--- config.mk ---
export PLATFORM = asap7
export DESIGN_NAME = fetch_sequencer_flat
export DESIGN_NICKNAME = d
export VERILOG_FILES = /design/src/rtl/luna_cpu_pkg.sv /design/src/rtl/fetch_sequencer_if.sv /design/src/rtl/jump_cond.sv /design/src/rtl/fetch_sequencer.sv /design/src/flat_wrapper.sv
export SDC_FILE = /design/constraint.sdc
export NUM_CORES = 1
export LEC_CHECK = 0
export BUFFER_PORTS_ARGS = -buffer_cell BUFx2_ASAP7_75t_R
export CORE_MARGIN = 1.5
export CORE_UTILIZATION = 48
export CORNER = WC
export CTS_BUF_LIST = BUFx8_ASAP7_75t_R BUFx16f_ASAP7_75t_R
export CTS_CLUSTER_DIAMETER = 30
export DETAILED_ROUTE_END_ITERATION = 8
export GPL_ROUTABILITY_DRIVEN = 0
export HOLD_SLACK_MARGIN = 3.0
export PLACE_DENSITY = 0.79
export SYNTH_ARGS = -nofsm -noshare
export SYNTH_HDL_FRONTEND = slang
export SYNTH_SLANG_ARGS = --single-unit
--- constraint.sdc ---
# times in ps, capacitances in fF
create_clock -name clk -period 520 [get_ports clk]
set_input_delay 52 -clock clk [delete_from_list [all_inputs] [get_ports clk]]
set_output_delay 52 -clock clk [all_outputs]
set_load 1 [all_outputs]
--- src/rtl/luna_cpu_pkg.sv ---
// rtl/luna_cpu_pkg.sv - shared state encoding and instruction field positions
// Contents:
//   seq_state_t   - fetch sequencer state encoding
//   INSTR_*_BIT   - instruction type and a-bit positions
//   DEST_*_BIT    - dest field bit indices {A,D,M} = bits 5:3
//   JMP_*_BIT     - jump field bit indices {lt,eq,gt} = bits 2:0
//   jump_bits()   - extracts the jump field from an instruction word
package luna_cpu_pkg;

    typedef enum logic [2:0] {
        ST_IDLE   = 3'd0,
        ST_FETCH  = 3'd1,
        ST_DECODE = 3'd2,
        ST_MREAD  = 3'd3,
        ST_EXEC   = 3'd4,
        ST_MWRITE = 3'd5,
        ST_ERROR  = 3'd6
    } seq_state_t;

    localparam int INSTR_TYPE_BIT = 15;
    localparam int INSTR_ABIT     = 12;

    localparam int DEST_A_BIT = 5;
    localparam int DEST_D_BIT = 4;
    localparam int DEST_M_BIT = 3;

    localparam int JMP_LT_BIT = 2;
    localparam int JMP_EQ_BIT = 1;
    localparam int JMP_GT_BIT = 0;

    function automatic logic [2:0] jump_bits(input logic [15:0] instr);
        return instr[JMP_LT_BIT:JMP_GT_BIT];
    endfunction

endpackage

--- src/rtl/fetch_sequencer_if.sv ---
// rtl/fetch_sequencer_if.sv - instruction and data memory handshake bundle
// Signals:
//   imem_req/imem_addr -> memory, imem_ack/imem_rdata <- memory
//   dmem_req/dmem_we/dmem_addr/dmem_wdata -> memory, dmem_ack/dmem_rdata <- memory
// Modports: master (sequencer side), slave (memory side)
interface fetch_sequencer_if;

    logic        imem_req;
    logic [15:0] imem_addr;
    logic        imem_ack;
    logic [15:0] imem_rdata;

    logic        dmem_req;
    logic        dmem_we;
    logic [15:0] dmem_addr;
    logic [15:0] dmem_wdata;
    logic        dmem_ack;
    logic [15:0] dmem_rdata;

    modport master (
        output imem_req, imem_addr,
        input  imem_ack, imem_rdata,
        output dmem_req, dmem_we, dmem_addr, dmem_wdata,
        input  dmem_ack, dmem_rdata
    );

    modport slave (
        input  imem_req, imem_addr,
        output imem_ack, imem_rdata,
        input  dmem_req, dmem_we, dmem_addr, dmem_wdata,
        output dmem_ack, dmem_rdata
    );

endinterface

--- src/rtl/jump_cond.sv ---
// rtl/jump_cond.sv - combinational jump condition evaluation
// Ports:
//   alu_result in 16 - ALU output for the current instruction
//   jump       in 3  - jump field {lt,eq,gt}
//   taken      out 1 - jump condition satisfied
module jump_cond
    import luna_cpu_pkg::*;
(
    input  logic [15:0] alu_result,
    input  logic [2:0]  jump,
    output logic        taken
);

    logic lt;
    logic eq;
    logic gt;

    assign lt    = alu_result[15];
    assign eq    = (alu_result == 16'h0000);
    assign gt    = !lt && !eq;
    assign taken = (jump[JMP_LT_BIT] & lt) |
                   (jump[JMP_EQ_BIT] & eq) |
                   (jump[JMP_GT_BIT] & gt);

endmodule

--- src/rtl/fetch_sequencer.sv ---
// rtl/fetch_sequencer.sv - instruction fetch / memory sequencing control unit
// Ports:
//   clk, rst            - clock, asynchronous active-low reset
//   bus (master)        - imem/dmem request/ack handshakes
//   cu_instr   out 16   - latched instruction word
//   reg_m_q    out 16   - latched M operand
//   reg_a_q    in  16   - current A register
//   alu_result in  16   - combinational ALU output
//   reg_a_en, reg_d_en out - one-cycle A/D write strobes
//   a_sel      out 1    - 0: A <= cu_instr, 1: A <= alu_result
//   pc_q       out 16   - program counter
//   halt       in  1    - block new fetches
//   retire     out 1    - pulse per completed instruction
//   bus_err    out 1    - sticky memory ack timeout
module fetch_sequencer
    import luna_cpu_pkg::*;
#(
    parameter logic [15:0] RESET_PC    = 16'h0000,
    parameter int          ACK_TIMEOUT = 255
) (
    input  logic              clk,
    input  logic              rst,
    fetch_sequencer_if.master bus,
    output logic [15:0]       cu_instr,
    output logic [15:0]       reg_m_q,
    input  logic [15:0]       reg_a_q,
    input  logic [15:0]       alu_result,
    output logic              reg_a_en,
    output logic              reg_d_en,
    output logic              a_sel,
    output logic [15:0]       pc_q,
    input  logic              halt,
    output logic              retire,
    output logic              bus_err
);

    localparam int WAIT_W = $clog2(ACK_TIMEOUT + 1);
    // Last waiting cycle: one more cycle without ack reaches ACK_TIMEOUT.
    localparam logic [WAIT_W-1:0] WAIT_LAST = WAIT_W'(ACK_TIMEOUT - 1);

    seq_state_t        state_q, state_d;
    logic [15:0]       pc_d;
    logic [15:0]       cu_instr_q, cu_instr_d;
    logic [15:0]       reg_m_d;
    logic [15:0]       addr_q, addr_d;
    logic [15:0]       wdata_q, wdata_d;
    logic              taken_q, taken_d;
    logic [WAIT_W-1:0] wait_q, wait_d;

    logic              imem_req;
    logic              dmem_req;
    logic              dmem_we;
    logic              taken_now;
    logic              wait_expired;
    logic [15:0]       pc_inc;

    jump_cond u_jump_cond (
        .alu_result (alu_result),
        .jump       (jump_bits(cu_instr_q)),
        .taken      (taken_now)
    );

    assign pc_inc       = pc_q + 16'd1;
    assign wait_expired = (wait_q == WAIT_LAST);

    assign bus.imem_req   = imem_req;
    assign bus.imem_addr  = pc_q;
    assign bus.dmem_req   = dmem_req;
    assign bus.dmem_we    = dmem_we;
    assign bus.dmem_addr  = addr_q;
    assign bus.dmem_wdata = wdata_q;

    assign cu_instr = cu_instr_q;
    assign bus_err  = (state_q == ST_ERROR);

    always_ff @(posedge clk or negedge rst) begin
        if (!rst) begin
            state_q    <= ST_IDLE;
            pc_q       <= RESET_PC;
            cu_instr_q <= 16'h0000;
            reg_m_q    <= 16'h0000;
            addr_q     <= 16'h0000;
            wdata_q    <= 16'h0000;
            taken_q    <= 1'b0;
            wait_q     <= '0;
        end else begin
            state_q    <= state_d;
            pc_q       <= pc_d;
            cu_instr_q <= cu_instr_d;
            reg_m_q    <= reg_m_d;
            addr_q     <= addr_d;
            wdata_q    <= wdata_d;
            taken_q    <= taken_d;
            wait_q     <= wait_d;
        end
    end

    // The wait counter only advances while a request is outstanding, so it is
    // zero whenever a request state is entered.
    always_comb begin
        state_d    = state_q;
        pc_d       = pc_q;
        cu_instr_d = cu_instr_q;
        reg_m_d    = reg_m_q;
        addr_d     = addr_q;
        wdata_d    = wdata_q;
        taken_d    = taken_q;
        wait_d     = '0;
        imem_req   = 1'b0;
        dmem_req   = 1'b0;
        dmem_we    = 1'b0;
        reg_a_en   = 1'b0;
        reg_d_en   = 1'b0;
        a_sel      = 1'b0;
        retire     = 1'b0;

        case (state_q)
            ST_IDLE: state_d = ST_FETCH;

            ST_FETCH: begin
                // Halt gates the request itself, so acks seen while halted
                // are never consumed.
                if (!halt) begin
                    imem_req = 1'b1;
                    if (bus.imem_ack) begin
                        cu_instr_d = bus.imem_rdata;
                        state_d    = ST_DECODE;
                    end else if (wait_expired) begin
                        state_d = ST_ERROR;
                    end else begin
                        wait_d = wait_q + WAIT_W'(1);
                    end
                end
            end

            ST_DECODE: begin
                if (!cu_instr_q[INSTR_TYPE_BIT]) begin
                    reg_a_en = 1'b1;
                    pc_d     = pc_inc;
                    retire   = 1'b1;
                    state_d  = ST_FETCH;
                end else begin
                    // A is captured here so the memory address and jump
                    // target ignore this instruction's own A write.
                    addr_d  = reg_a_q;
                    state_d = cu_instr_q[INSTR_ABIT] ? ST_MREAD : ST_EXEC;
                end
            end

            ST_MREAD: begin
                dmem_req = 1'b1;
                if (bus.dmem_ack) begin
                    reg_m_d = bus.dmem_rdata;
                    state_d = ST_EXEC;
                end else if (wait_expired) begin
                    state_d = ST_ERROR;
                end else begin
                    wait_d = wait_q + WAIT_W'(1);
                end
            end

            ST_EXEC: begin
                reg_a_en = cu_instr_q[DEST_A_BIT];
                reg_d_en = cu_instr_q[DEST_D_BIT];
                a_sel    = 1'b1;
                wdata_d  = alu_result;
                // ALU output may change once A/D are written, so keep the
                // jump decision for the MWRITE completion.
                taken_d  = taken_now;
                if (cu_instr_q[DEST_M_BIT]) begin
                    state_d = ST_MWRITE;
                end else begin
                    pc_d    = taken_now ? addr_q : pc_inc;
                    retire  = 1'b1;
                    state_d = ST_FETCH;
                end
            end

            ST_MWRITE: begin
                dmem_req = 1'b1;
                dmem_we  = 1'b1;
                if (bus.dmem_ack) begin
                    pc_d    = taken_q ? addr_q : pc_inc;
                    retire  = 1'b1;
                    state_d = ST_FETCH;
                end else if (wait_expired) begin
                    state_d = ST_ERROR;
                end else begin
                    wait_d = wait_q + WAIT_W'(1);
                end
            end

            ST_ERROR: state_d = ST_ERROR;

            default: state_d = ST_IDLE;
        endcase
    end

endmodule

--- src/flat_wrapper.sv ---
// flat-port wrapper written by rule: the top's interface ports become plain ports
module fetch_sequencer_flat import luna_cpu_pkg::*;
#(
    parameter logic [15:0] RESET_PC    = 16'h0000,
    parameter int          ACK_TIMEOUT = 255
)
  (clk, rst, cu_instr, reg_m_q, reg_a_q, alu_result, reg_a_en, reg_d_en, a_sel, pc_q, halt, retire, bus_err, bus_imem_req, bus_imem_addr, bus_imem_ack, bus_imem_rdata, bus_dmem_req, bus_dmem_we, bus_dmem_addr, bus_dmem_wdata, bus_dmem_ack, bus_dmem_rdata);
  fetch_sequencer_if bus_i ();
  input  logic clk;
  input  logic rst;
  output logic [15:0] cu_instr;
  output logic [15:0] reg_m_q;
  input  logic [15:0] reg_a_q;
  input  logic [15:0] alu_result;
  output logic reg_a_en;
  output logic reg_d_en;
  output logic a_sel;
  output logic [15:0] pc_q;
  input  logic halt;
  output logic retire;
  output logic bus_err;
  output wire logic [$bits(bus_i.imem_req)-1:0] bus_imem_req;
  output wire logic [$bits(bus_i.imem_addr)-1:0] bus_imem_addr;
  input wire logic [$bits(bus_i.imem_ack)-1:0] bus_imem_ack;
  input wire logic [$bits(bus_i.imem_rdata)-1:0] bus_imem_rdata;
  output wire logic [$bits(bus_i.dmem_req)-1:0] bus_dmem_req;
  output wire logic [$bits(bus_i.dmem_we)-1:0] bus_dmem_we;
  output wire logic [$bits(bus_i.dmem_addr)-1:0] bus_dmem_addr;
  output wire logic [$bits(bus_i.dmem_wdata)-1:0] bus_dmem_wdata;
  input wire logic [$bits(bus_i.dmem_ack)-1:0] bus_dmem_ack;
  input wire logic [$bits(bus_i.dmem_rdata)-1:0] bus_dmem_rdata;
  assign bus_imem_req = bus_i.imem_req;
  assign bus_imem_addr = bus_i.imem_addr;
  assign bus_i.imem_ack = bus_imem_ack;
  assign bus_i.imem_rdata = bus_imem_rdata;
  assign bus_dmem_req = bus_i.dmem_req;
  assign bus_dmem_we = bus_i.dmem_we;
  assign bus_dmem_addr = bus_i.dmem_addr;
  assign bus_dmem_wdata = bus_i.dmem_wdata;
  assign bus_i.dmem_ack = bus_dmem_ack;
  assign bus_i.dmem_rdata = bus_dmem_rdata;
  fetch_sequencer #(.RESET_PC(RESET_PC), .ACK_TIMEOUT(ACK_TIMEOUT)) u_core (.clk(clk), .rst(rst), .bus(bus_i), .cu_instr(cu_instr), .reg_m_q(reg_m_q), .reg_a_q(reg_a_q), .alu_result(alu_result), .reg_a_en(reg_a_en), .reg_d_en(reg_d_en), .a_sel(a_sel), .pc_q(pc_q), .halt(halt), .retire(retire), .bus_err(bus_err));
endmodule
==> flow_metrics.py, run 1 <==
metrics = {
    "detailed_routing": {
        "route.detailed.drc": 0,
        "wire_per_inst_um": 1.91,
        "dr.pass1.iters": 4,
        "drt-initial-drc-count": 126,
        "via_per_inst": 6.38,
        "wl_um": 1780,
        "routed-via-count": 5936,
        "ant_nets": 0,
    },
    "clock_tree": {
        "cts_tree": "built",
        "numCtsBuffers": 9,
        "clkSinkCount": 92,
        "htree_levels": 3,
        "cts-root-buf": "BUFx8",
        "clockBufferDepth": 2,
        "clock_latency_ps": 78,
        "clkSlewWorstSetupHoldPaths_ps": 28,
    },
    "grt": {
        "grt-ovfl-total": 0,
        "grt_start_max_net_pins": 57,
        "grt_pass1_wl_um": 2760,
        "grtUsageTotal": 0.0912,
        "first_global_vias": 5609,
    },
    "logic_synthesis": {
        "ys_seq_area_frac": 0.476,
        "ys_seq_elements": 92,
        "ys_types": 35,
        "synth_top_cell_by_area": "DFFASRHQNx1",
        "syn_inst": 538,
        "synth_top_area_frac": 0.476,
        "avgSynthCellArea_um2": 0.136,
        "synth_warnings": 1,
        "netlist_area_um2": 73.2,
        "synthTopCellsByArea": "DFFASRHQNx1, NAND2x1, OA21x2",
    },
    "job": {
        "timing.max_cap.violations": 0,
    },
    "placed_design": {
        "dp_slack_ps": 39.6,
        "dpl.cell_count": 870,
        "hpwlAfterDp_um": 1370,
        "port_buffers": 172,
    },
    "critical_path": {
        "cp.required_ps": 468,
        "reg2reg_slack_ps": 29,
        "cp-end-kind": "output port",
        "crit_type": "flip-flop to output port",
        "cp_max_fo": 25,
        "worstPathArrival_ps": 451,
        "reg2regPathDepth": 6,
        "startpoint_type": "flip-flop",
        "reg2reg_from": "u_core.bus.imem_addr[3]$_DFFE_PN0P_",
        "r2r_end": "u_core.bus.imem_addr[15]$_DFFE_PN0P_",
    },
    "hold_path": {
        "hold_class": "input pin to async pin",
    },
    "timing": {
        "fmax_mhz": 1990,
        "finalCriticalPeriod_ps": 503,
        "report.final.slew_viol_count": 0,
        "finalHoldViolCount": 0,
        "skew_ps": 5.06,
        "hold_ws_ps": 6.37,
        "maxSlewHeadroom": 0.323,
        "tightestPinTransition_ps": 217,
        "period_share": 0.967,
        "fin_ws_ps": 17.0,
        "finalSetupTns_ps": 0,
        "finalSetupViolations": 0,
    },
    "layout": {
        "drive_gt1_frac": 0.435,
        "fillers": 769,
        "stdcell_count": 931,
        "nets": 905,
        "multi_input_area_um2": 31.2,
        "syn_to_final_growth_pct": 31.8,
        "antenna_cells": 0,
        "register_area_um2": 34.9,
    },
    "power_and_ir_drop": {
        "seqPwrFrac": 0.448,
        "switching_share": 0.300,
        "combPwrFrac": 0.129,
        "ir_drop_v": 0.00119,
        "leakagePower_uw": 1.14,
        "p_switching_uw": 79.3,
        "p_int_uw": 184,
        "power.density_mw_per_mm2": 2740,
        "p_clk_frac": 0.423,
    },
    "die": {
        "coreArea_um2": 150,
        "fp-row-count": 45,
        "die-area_um2": 236,
        "start_util": 0.489,
        "die_w_um": 15.4,
        "die_h_um": 15.4,
        "ios": 173,
    },
    "status": {
        "status": "completed",
    },
}
[cells in the mapped netlist (all sizes together)]
cell,number
AO222,4
AO221,5
OR5,5
INV,91
AOI22,1
XNOR2,3
OA211,9
AO31,1
BUF,43
AOI21,2
AND4,5
OR3,16
NOR3,2
OA31,2
OR4,12
OR2,4
NAND2,57
OAI21,2
DFFASRHQN,92
XOR2,2
AND3,12
AND5,1
AO32,4
AO211,1
TIEHI,1
OA21,41
OA22,1
AOI221,4
AO22,3
AO21,41
NOR2,29
AND2,42
[per-layer routing]
layer,track usage,wire length [um]
M7,0,0
M6,0,0
M3,0.185,884
M4,0.0360,207
M2,0.189,589
M5,0.0359,100
[cell type report]
| type | count | area share |
|---|---|---|
| Clock inverter | 7 | 0.00649 |
| Tie cell | 92 | 0.0417 |
| Clock buffer | 9 | 0.0163 |
| Sequential cell | 92 | 0.361 |
| Timing Repair Buffer | 239 | 0.183 |
| Tap cell | 90 | 0.0272 |
| Multi-Input combinational cell | 311 | 0.323 |
| Inverter | 91 | 0.0415 |
[timing repair]
action	4_1_cts	5_1_grt
gates resized for setup	0	1
hold endpoints to repair	16	27
setup endpoints to repair	0	1
hold buffers	16	27
setup buffers	0	2
[worst max path at each step]
stage | slack, ps | startpoint | end | cells past startpoint
CTS | 16 | u_core.state_q[0]$_DFFE_PN0P_ | retire | 6
global route | -1 | u_core.state_q[0]$_DFFE_PN0P_ | retire | 6
detailed placement | 40 | u_core.bus.imem_addr[3]$_DFFE_PN0P_ | u_core.bus.imem_addr[15]$_DFFE_PN0P_ | 6
floorplan | -13 | u_core.bus.imem_addr[0]$_DFFE_PN0P_ | u_core.bus.imem_addr[15]$_DFFE_PN0P_ | 7
finish | 17 | u_core.state_q[0]$_DFFE_PN0P_ | retire | 6
global placement | 44 | u_core.bus.imem_addr[2]$_DFFE_PN0P_ | u_core.bus.imem_addr[15]$_DFFE_PN0P_ | 6
[sequential cells by signal, indices dropped and copies added (netlist names)]
signal	count
u_core.bus.dmem_addr	16
u_core.bus.dmem_wdata	16
u_core.bus.imem_addr	16
u_core.wait_q	8
u_core.state_q	3
u_core.reg_m_q	16
u_core.taken_q	1
u_core.cu_instr	16
[cells in the final DEF, fill, tap and decap left out, types with 2 or more instances in the layout]
cell / instances
AND2x2: 42
AND3x1: 12
AND4x1: 5
AO21x1: 41
AO221x1: 5
AO222x2: 4
AO22x1: 3
AO32x1: 4
AOI21x1: 2
AOI221x1: 4
BUFx2: 233
BUFx3: 3
BUFx6f: 2
BUFx8: 9
DFFASRHQNx1: 92
INVx1: 89
INVx2: 4
INVx4: 2
INVx6: 2
NAND2x1: 57
NOR2x1: 29
NOR3x1: 2
OA211x2: 9
OA21x2: 41
OA31x2: 2
OAI21x1: 2
OR2x2: 4
OR3x1: 16
OR4x1: 12
OR5x1: 5
TIEHIx1: 92
XNOR2x2: 2
XOR2x2: 2
[kinds of logic after synthesis]
kind of cell           synth area share
AO/OA/AOI/OAI                     0.186
XOR/XNOR                         0.0112
buffers and inverters            0.0976
flip-flops                        0.476
other                          0.000597
AND/OR/NAND/NOR                   0.229
[worst max-delay path, cell delays in order (launching register included)]
cell	delay [ps]
DFFASRHQNx1	107
BUFx2	60
AND4x1	57
AOI21x1	20
INVx1	16
BUFx3	59
BUFx2	49
[power groups by stage]
| stage | registers (uW) | logic, uW | clock network, uW |
|---|---|---|---|
| 2_1_floorplan | 121 | 13.7 | 0 |
| 3_3_place_gp | 121 | 29.3 | 0 |
| 3_5_place_dp | 121 | 29.8 | 0 |
| 4_1_cts | 118 | 31.4 | 113 |
| 5_1_grt | 119 | 36.5 | 118 |
| 6_report | 119 | 34.3 | 112 |
[through the flow]
stage	utilization	power (uW)	cell area, um2
after floorplan	-	135	77.2
after global placement	0.609	150	91.0
after detailed placement	0.609	151	91.0
after CTS	0.631	263	94.4
after global routing	0.645	274	96.5
final	0.645	265	96.5
No activity file was read; power rests on OpenSTA's default activity.
==> inputs of run 2 (changes only) <==
--- a/config.mk
+++ b/config.mk
@@ -14,7 +14,8 @@
 export DETAILED_ROUTE_END_ITERATION = 8
 export GPL_ROUTABILITY_DRIVEN = 0
 export HOLD_SLACK_MARGIN = 3.0
-export PLACE_DENSITY = 0.79
+export PLACE_DENSITY_LB_ADDON = 0.05
 export SYNTH_ARGS = -nofsm -noshare
 export SYNTH_HDL_FRONTEND = slang
 export SYNTH_SLANG_ARGS = --single-unit
+export TNS_END_PERCENT = 50
==> run 2 against run 1 <==
Compared with the run above: sequential power about the same; via count decreased by 2.9%; final cell count decreased by 1.5%; critical path depth unchanged; wire length decreased by 2.4%; sequential cell count unchanged; maximum frequency increased by 4.5%; design area decreased by 0.80%; core utilization decreased by 0.52 points; non-clock buffer count decreased by 13; worst setup slack improved by 21 ps; largest cell class unchanged.
==> flow_metrics.py, run 2 (synthesis results as in run 1) <==
metrics = {
    "critical_path": {
        "cp_max_fo": 4,
        "cp.required_ps": 592,
        "cp_common_cell": "OR5x1",
        "max_stage_delay_ps": 95,
        "path_buf_inv": 0,
        "crit_chain": "OR4x1 -> OR5x1 -> OR5x1 -> XNOR2x1 -> OA211x2 -> AO221x1",
        "crit_family": "simple AND/OR/NAND/NOR gates",
        "cp-end-kind": "flip-flop",
        "startpoint": "u_core.bus.imem_addr[3]$_DFFE_PN0P_",
        "worstPathArrival_ps": 553,
        "reg2reg_from": "u_core.bus.imem_addr[3]$_DFFE_PN0P_",
        "crit_type": "flip-flop to flip-flop",
        "startpoint_type": "flip-flop",
        "cp_slowest_cell": "DFFASRHQNx1",
    },
    "timing": {
        "maxSlewHeadroom": 0.263,
        "fin_ws_ps": 38.4,
        "finalHoldViolCount": 0,
        "rsz0062_at_grt": "no",
        "finalSetupViolations": 0,
        "fmax_mhz": 2080,
        "tightestPinTransition_ps": 236,
        "finalCriticalPeriod_ps": 482,
        "skew_ps": 4.40,
        "period_share": 0.926,
        "report.final.slew_viol_count": 0,
    },
    "die": {
        "die_h_um": 15.4,
        "start_util": 0.489,
        "die_w_um": 15.4,
        "ios": 173,
        "fp-row-count": 45,
        "coreArea_um2": 150,
        "die-area_um2": 236,
    },
    "power_and_ir_drop": {
        "ir_drop_v": 0.00124,
        "leakagePower_uw": 1.14,
        "power.density_mw_per_mm2": 2790,
    },
    "detailed_routing": {
        "highest_layer": "M5",
        "m3_length_um": 787,
        "wl_m4_um": 197,
        "m2_length_um": 651,
        "route.detailed.drc": 0,
        "drt-initial-drc-count": 66,
        "via_per_inst": 6.28,
        "wl_um": 1740,
        "wire_per_inst_um": 1.90,
        "routed-via-count": 5763,
        "dr.pass1.iters": 3,
        "ant_nets": 0,
    },
    "grt": {
        "grt-ovfl-total": 0,
        "first_global_vias": 5356,
        "grt_start_max_net_pins": 57,
        "grt_pass1_wl_um": 2680,
        "grtUsageTotal": 0.0890,
    },
    "clock_tree": {
        "cts_setup_buffers": 0,
        "clock_latency_ps": 77,
        "clkSinkCount": 92,
        "numCtsBuffers": 9,
        "htree_levels": 3,
        "cts-root-buf": "BUFx8",
        "cts_tree": "built",
        "clkSlewWorstSetupHoldPaths_ps": 25,
        "clockBufferDepth": 2,
    },
    "layout": {
        "nets": 892,
        "layout_commonest_cell": "BUFx2",
        "layout_common_cells": "BUFx2, DFFASRHQNx1, TIEHIx1",
        "drive_gt1_frac": 0.423,
        "fillers": 853,
        "syn_to_final_growth_pct": 30.8,
        "antenna_cells": 0,
        "fin_area_um2": 95.8,
    },
    "placed_design": {
        "dp_slack_ps": 40.5,
        "hpwlAfterDp_um": 1360,
        "port_buffers": 172,
        "place_area_um2": 91.5,
    },
    "status": {
        "status": "completed",
    },
    "job": {
        "timing.max_cap.violations": 0,
    },
    "hold_path": {
        "hold_class": "input pin to async pin",
    },
}
==> run 2: area by class of cell <==
type / instances / area [um2] / area share
sequential: 92 / 34.9 / 0.364
multi-input combinational: 311 / 31.2 / 0.325
timing repair buffer: 226 / 16.8 / 0.176
tie: 92 / 4.02 / 0.0420
inverter: 91 / 4.01 / 0.0419
tap: 90 / 2.62 / 0.0274
clock buffer: 12 / 2.10 / 0.0219
clock inverter: 3 / 0.160 / 0.00167
==> run 2: per-layer routing <==
metal / track usage / up-vias
M6: 0 / 0
M5: 0.0362 / 0
M1: - / 2217
M7: 0 / -
M4: 0.0399 / 95
M3: 0.167 / 379
M2: 0.196 / 3072
==> run 2: worst paths after layout <==
check                                                       endpoint  slack [ps]  depth (start not counted)
worst max-delay path            u_core.bus.imem_addr[15]$_DFFE_PN0P_          38                          6
worst min-delay path             u_core.bus.imem_addr[7]$_DFFE_PN0P_           2                          1
worst max register to register  u_core.bus.imem_addr[15]$_DFFE_PN0P_          38                          6
worst min register to register            u_core.taken_q$_DFFE_PN0P_          95                          1
max in group asynchronous             u_core.cu_instr[2]$_DFFE_PN0P_         364                          2
min in group clk                      u_core.cu_instr[7]$_DFFE_PN0P_           7                          2
==> run 2: where the power goes <==
| group | internal (uW) | leakage, uW | switching, uW |
|---|---|---|---|
| Combinational | 16.0 | 0.885 | 15.7 |
| Sequential | 116 | 0.210 | 2.67 |
| Clock | 62.3 | 0.0414 | 53.8 |
==> run 2: what timing repair did <==
action                                  CTS  global route
hold endpoints to repair                 11            16
endpoints found under the setup margin    0             1
hold buffers                             11            16
resized for setup                         0             1
==> run 2: stage by stage <==
stage	instances	hold WS [ps]	power, uW	utilization	setup TNS [ps]
2_1_floorplan	629	23.8	135	-	-13.1
3_3_place_gp	875	88.2	151	0.612	0
3_5_place_dp	875	88.8	151	0.612	0
4_1_cts	901	3.18	267	0.632	0
5_1_grt	917	3.04	276	0.640	0
6_report	917	2.37	267	0.640	0
==> inputs of run 3 (changes only) <==
--- a/config.mk
+++ b/config.mk
@@ -5,16 +5,17 @@
 export SDC_FILE = /design/constraint.sdc
 export NUM_CORES = 1
 export LEC_CHECK = 0
+export ABC_AREA = 1
 export BUFFER_PORTS_ARGS = -buffer_cell BUFx2_ASAP7_75t_R
 export CORE_MARGIN = 1.5
-export CORE_UTILIZATION = 48
+export CORE_UTILIZATION = 49
 export CORNER = WC
 export CTS_BUF_LIST = BUFx8_ASAP7_75t_R BUFx16f_ASAP7_75t_R
 export CTS_CLUSTER_DIAMETER = 30
 export DETAILED_ROUTE_END_ITERATION = 8
 export GPL_ROUTABILITY_DRIVEN = 0
 export HOLD_SLACK_MARGIN = 3.0
-export PLACE_DENSITY_LB_ADDON = 0.05
+export PLACE_DENSITY = 0.75
 export SYNTH_ARGS = -nofsm -noshare
 export SYNTH_HDL_FRONTEND = slang
 export SYNTH_SLANG_ARGS = --single-unit
==> run 3 against run 2 <==
Compared with the run above: clock-buffer cell count down 3; design area up 5.4%; sequential power down 9%; maximum frequency down 1.9%.
==> flow_metrics.py, run 3 <==
metrics = {
    "status": {
        "status": "completed",
    },
    "clock_tree": {
        "numCtsBuffers": 9,
        "htree_levels": 3,
        "clkSlewWorstSetupHoldPaths_ps": 29,
        "clockBufferDepth": 2,
        "cts-root-buf": "BUFx8",
        "cts_tree": "built",
        "clkSinkCount": 92,
        "clock_latency_ps": 79,
    },
    "hold_path": {
        "hold_depth": 3,
        "hold_class": "input pin to flip-flop",
        "hp-start": "bus_dmem_rdata[10]",
        "hold_path_end": "u_core.reg_m_q[10]$_DFFE_PN0P_",
    },
    "timing": {
        "report.final.slew_viol_count": 0,
        "period_share": 0.944,
        "finalSetupTns_ps": 0,
        "finalCriticalPeriod_ps": 491,
        "skew_ps": 4.96,
        "finalSetupViolations": 0,
        "rsz0062_at_grt": "no",
        "fmax_mhz": 2040,
        "tightestPinTransition_ps": 238,
        "maxSlewHeadroom": 0.257,
        "finalHoldViolCount": 0,
    },
    "logic_synthesis": {
        "syn_inst": 612,
        "avgSynthCellArea_um2": 0.131,
        "synth_warnings": 1,
        "synth_top_cell_by_area": "DFFASRHQNx1",
        "synth_top_area_frac": 0.435,
        "async_reset_ff_frac": 1.00,
        "ys_seq_elements": 92,
        "yosysMostFrequentCell": "INVx1",
        "ys_types": 37,
        "synthTopCellsByArea": "DFFASRHQNx1, AO21x1, AND3x1",
        "synth-main-ff-cell": "DFFASRHQNx1",
        "netlist_area_um2": 80.2,
        "synth_commonest_cells": "INVx1, DFFASRHQNx1, AO21x1",
        "ys_seq_area_frac": 0.435,
    },
    "layout": {
        "register_area_um2": 34.9,
        "layout_common_cells": "BUFx2, INVx1, DFFASRHQNx1, TIEHIx1, AO21x1",
        "multi_input_area_um2": 36.5,
        "fin_area_um2": 101,
        "nets": 949,
        "drive_gt1_frac": 0.341,
        "fillers": 862,
        "layout_commonest_cell": "BUFx2",
        "antenna_cells": 0,
        "stdcell_count": 977,
        "syn_to_final_growth_pct": 25.8,
        "finish.utilization": 0.638,
    },
    "critical_path": {
        "reg2regPathDepth": 10,
        "startpoint_type": "flip-flop",
        "cp_max_fo": 12,
        "reg2reg_slack_ps": 34,
        "r2r_end": "u_core.bus.imem_addr[9]$_DFFE_PN0P_",
        "worstPathArrival_ps": 439,
        "max_stage_delay_ps": 112,
        "cp-end-kind": "output port",
        "crit_type": "flip-flop to output port",
        "cp_common_cell": "BUFx2",
        "cp.required_ps": 468,
        "crit_chain": "BUFx2 -> AND3x1 -> BUFx2 -> AO32x1 -> BUFx2",
        "reg2reg_from": "u_core.state_q[1]$_DFFE_PN0P_",
        "cp_slowest_cell": "DFFASRHQNx1",
    },
    "placed_design": {
        "dpl.cell_count": 941,
        "place_area_um2": 97.1,
        "hpwlAfterDp_um": 1470,
        "port_buffers": 172,
    },
    "grt": {
        "grt_pass1_wl_um": 2960,
        "grtUsageTotal": 0.0920,
        "grt-ovfl-total": 0,
        "first_global_vias": 5997,
        "grt_start_max_net_pins": 63,
    },
    "power_and_ir_drop": {
        "ir_drop_v": 0.00187,
        "leakagePower_uw": 1.25,
        "power.density_mw_per_mm2": 2390,
    },
    "detailed_routing": {
        "via_per_inst": 6.37,
        "wire_per_inst_um": 1.92,
        "wl_um": 1870,
        "dr.pass1.iters": 4,
        "ant_nets": 0,
        "drt-initial-drc-count": 104,
        "route.detailed.drc": 0,
        "routed-via-count": 6227,
    },
    "die": {
        "ios": 173,
        "die_h_um": 15.8,
        "die-area_um2": 250,
        "fp-row-count": 46,
        "coreArea_um2": 158,
        "start_util": 0.507,
        "die_w_um": 15.8,
    },
    "job": {
        "timing.max_cap.violations": 0,
    },
}
## run 3: kinds of logic (layout without fill, tap and decap cells)
kind of cell / after synthesis / in the layout / share of synthesized area
buffers and inverters: 154 / 336 / 0.111
other: 1 / 92 / 0.000545
AO/OA/AOI/OAI: 153 / 153 / 0.196
flip-flops: 92 / 92 / 0.435
AND/OR/NAND/NOR: 202 / 202 / 0.239
XOR/XNOR: 10 / 10 / 0.0200
## run 3: worst max-delay path: cells and delay by family (launching register included)
| family | cells | cell delay (ps) |
|---|---|---|
| buffers and inverters | 3 | 145 |
| DFF | 1 | 112 |
| and+or+nand+nor | 1 | 53 |
| AOI/OAI and AO/OA | 1 | 49 |
## run 3: cell type report
cell class | instances | area share
clock buffer | 9 | 0.0156
timing repair buffer | 207 | 0.152
inverter | 113 | 0.0513
multi-input combinational | 365 | 0.361
tap | 92 | 0.0266
sequential | 92 | 0.345
clock inverter | 7 | 0.00809
tie | 92 | 0.0399
## run 3: worst max-delay path by stage
stage	from	cells after the start	end
2_1_floorplan	u_core.state_q[1]$_DFFE_PN0P_	9	u_core.bus.imem_addr[9]$_DFFE_PN0P_
3_3_place_gp	u_core.state_q[1]$_DFFE_PN0P_	9	u_core.bus.imem_addr[4]$_DFFE_PN0P_
3_5_place_dp	u_core.state_q[1]$_DFFE_PN0P_	9	u_core.bus.imem_addr[10]$_DFFE_PN0P_
4_1_cts	u_core.state_q[2]$_DFFE_PN0P_	5	reg_a_en
5_1_grt	u_core.state_q[2]$_DFFE_PN0P_	5	reg_a_en
6_report	u_core.state_q[2]$_DFFE_PN0P_	5	reg_a_en
## run 3: metrics by stage
stage               power [uW]  worst slack, ps  hold slack (ps)
floorplan                  118             79.9             23.8
global placement           130             58.8             88.1
detailed placement         130             45.5             88.7
CTS                        243             25.0             16.5
global route               249             3.81             17.1
finish                     241             29.1             18.7
## run 3: power breakdown
| part | switching (uW) | internal, uW | leakage (uW) |
|---|---|---|---|
| sequential | 0 | 108 | 0.210 |
| combinational | 12.0 | 7.62 | 0.996 |
| clock | 60.8 | 51.7 | 0.0394 |
| total | 72.7 | 167 | 1.25 |
## run 3: layer usage
| metal | part of all wire | routed length, um | up-vias | track usage |
|---|---|---|---|---|
| M1 | - | - | 2373 | - |
| M2 | 0.34 | 640 | 3339 | 0.192 |
| M3 | 0.49 | 920 | 403 | 0.188 |
| M4 | 0.11 | 202 | 112 | 0.0347 |
| M5 | 0.059 | 111 | 0 | 0.0349 |
| M6 | 0 | 0 | 0 | 0 |
| M7 | 0 | 0 | - | 0 |
## run 3: timing repair
item / in CTS / in global routing
endpoints found under the setup margin: 1 / 0
hold buffers: 16 / 0
setup buffers: 4 / 0
endpoints found under the hold margin: 16 / 0
resized for setup: 0 / 0
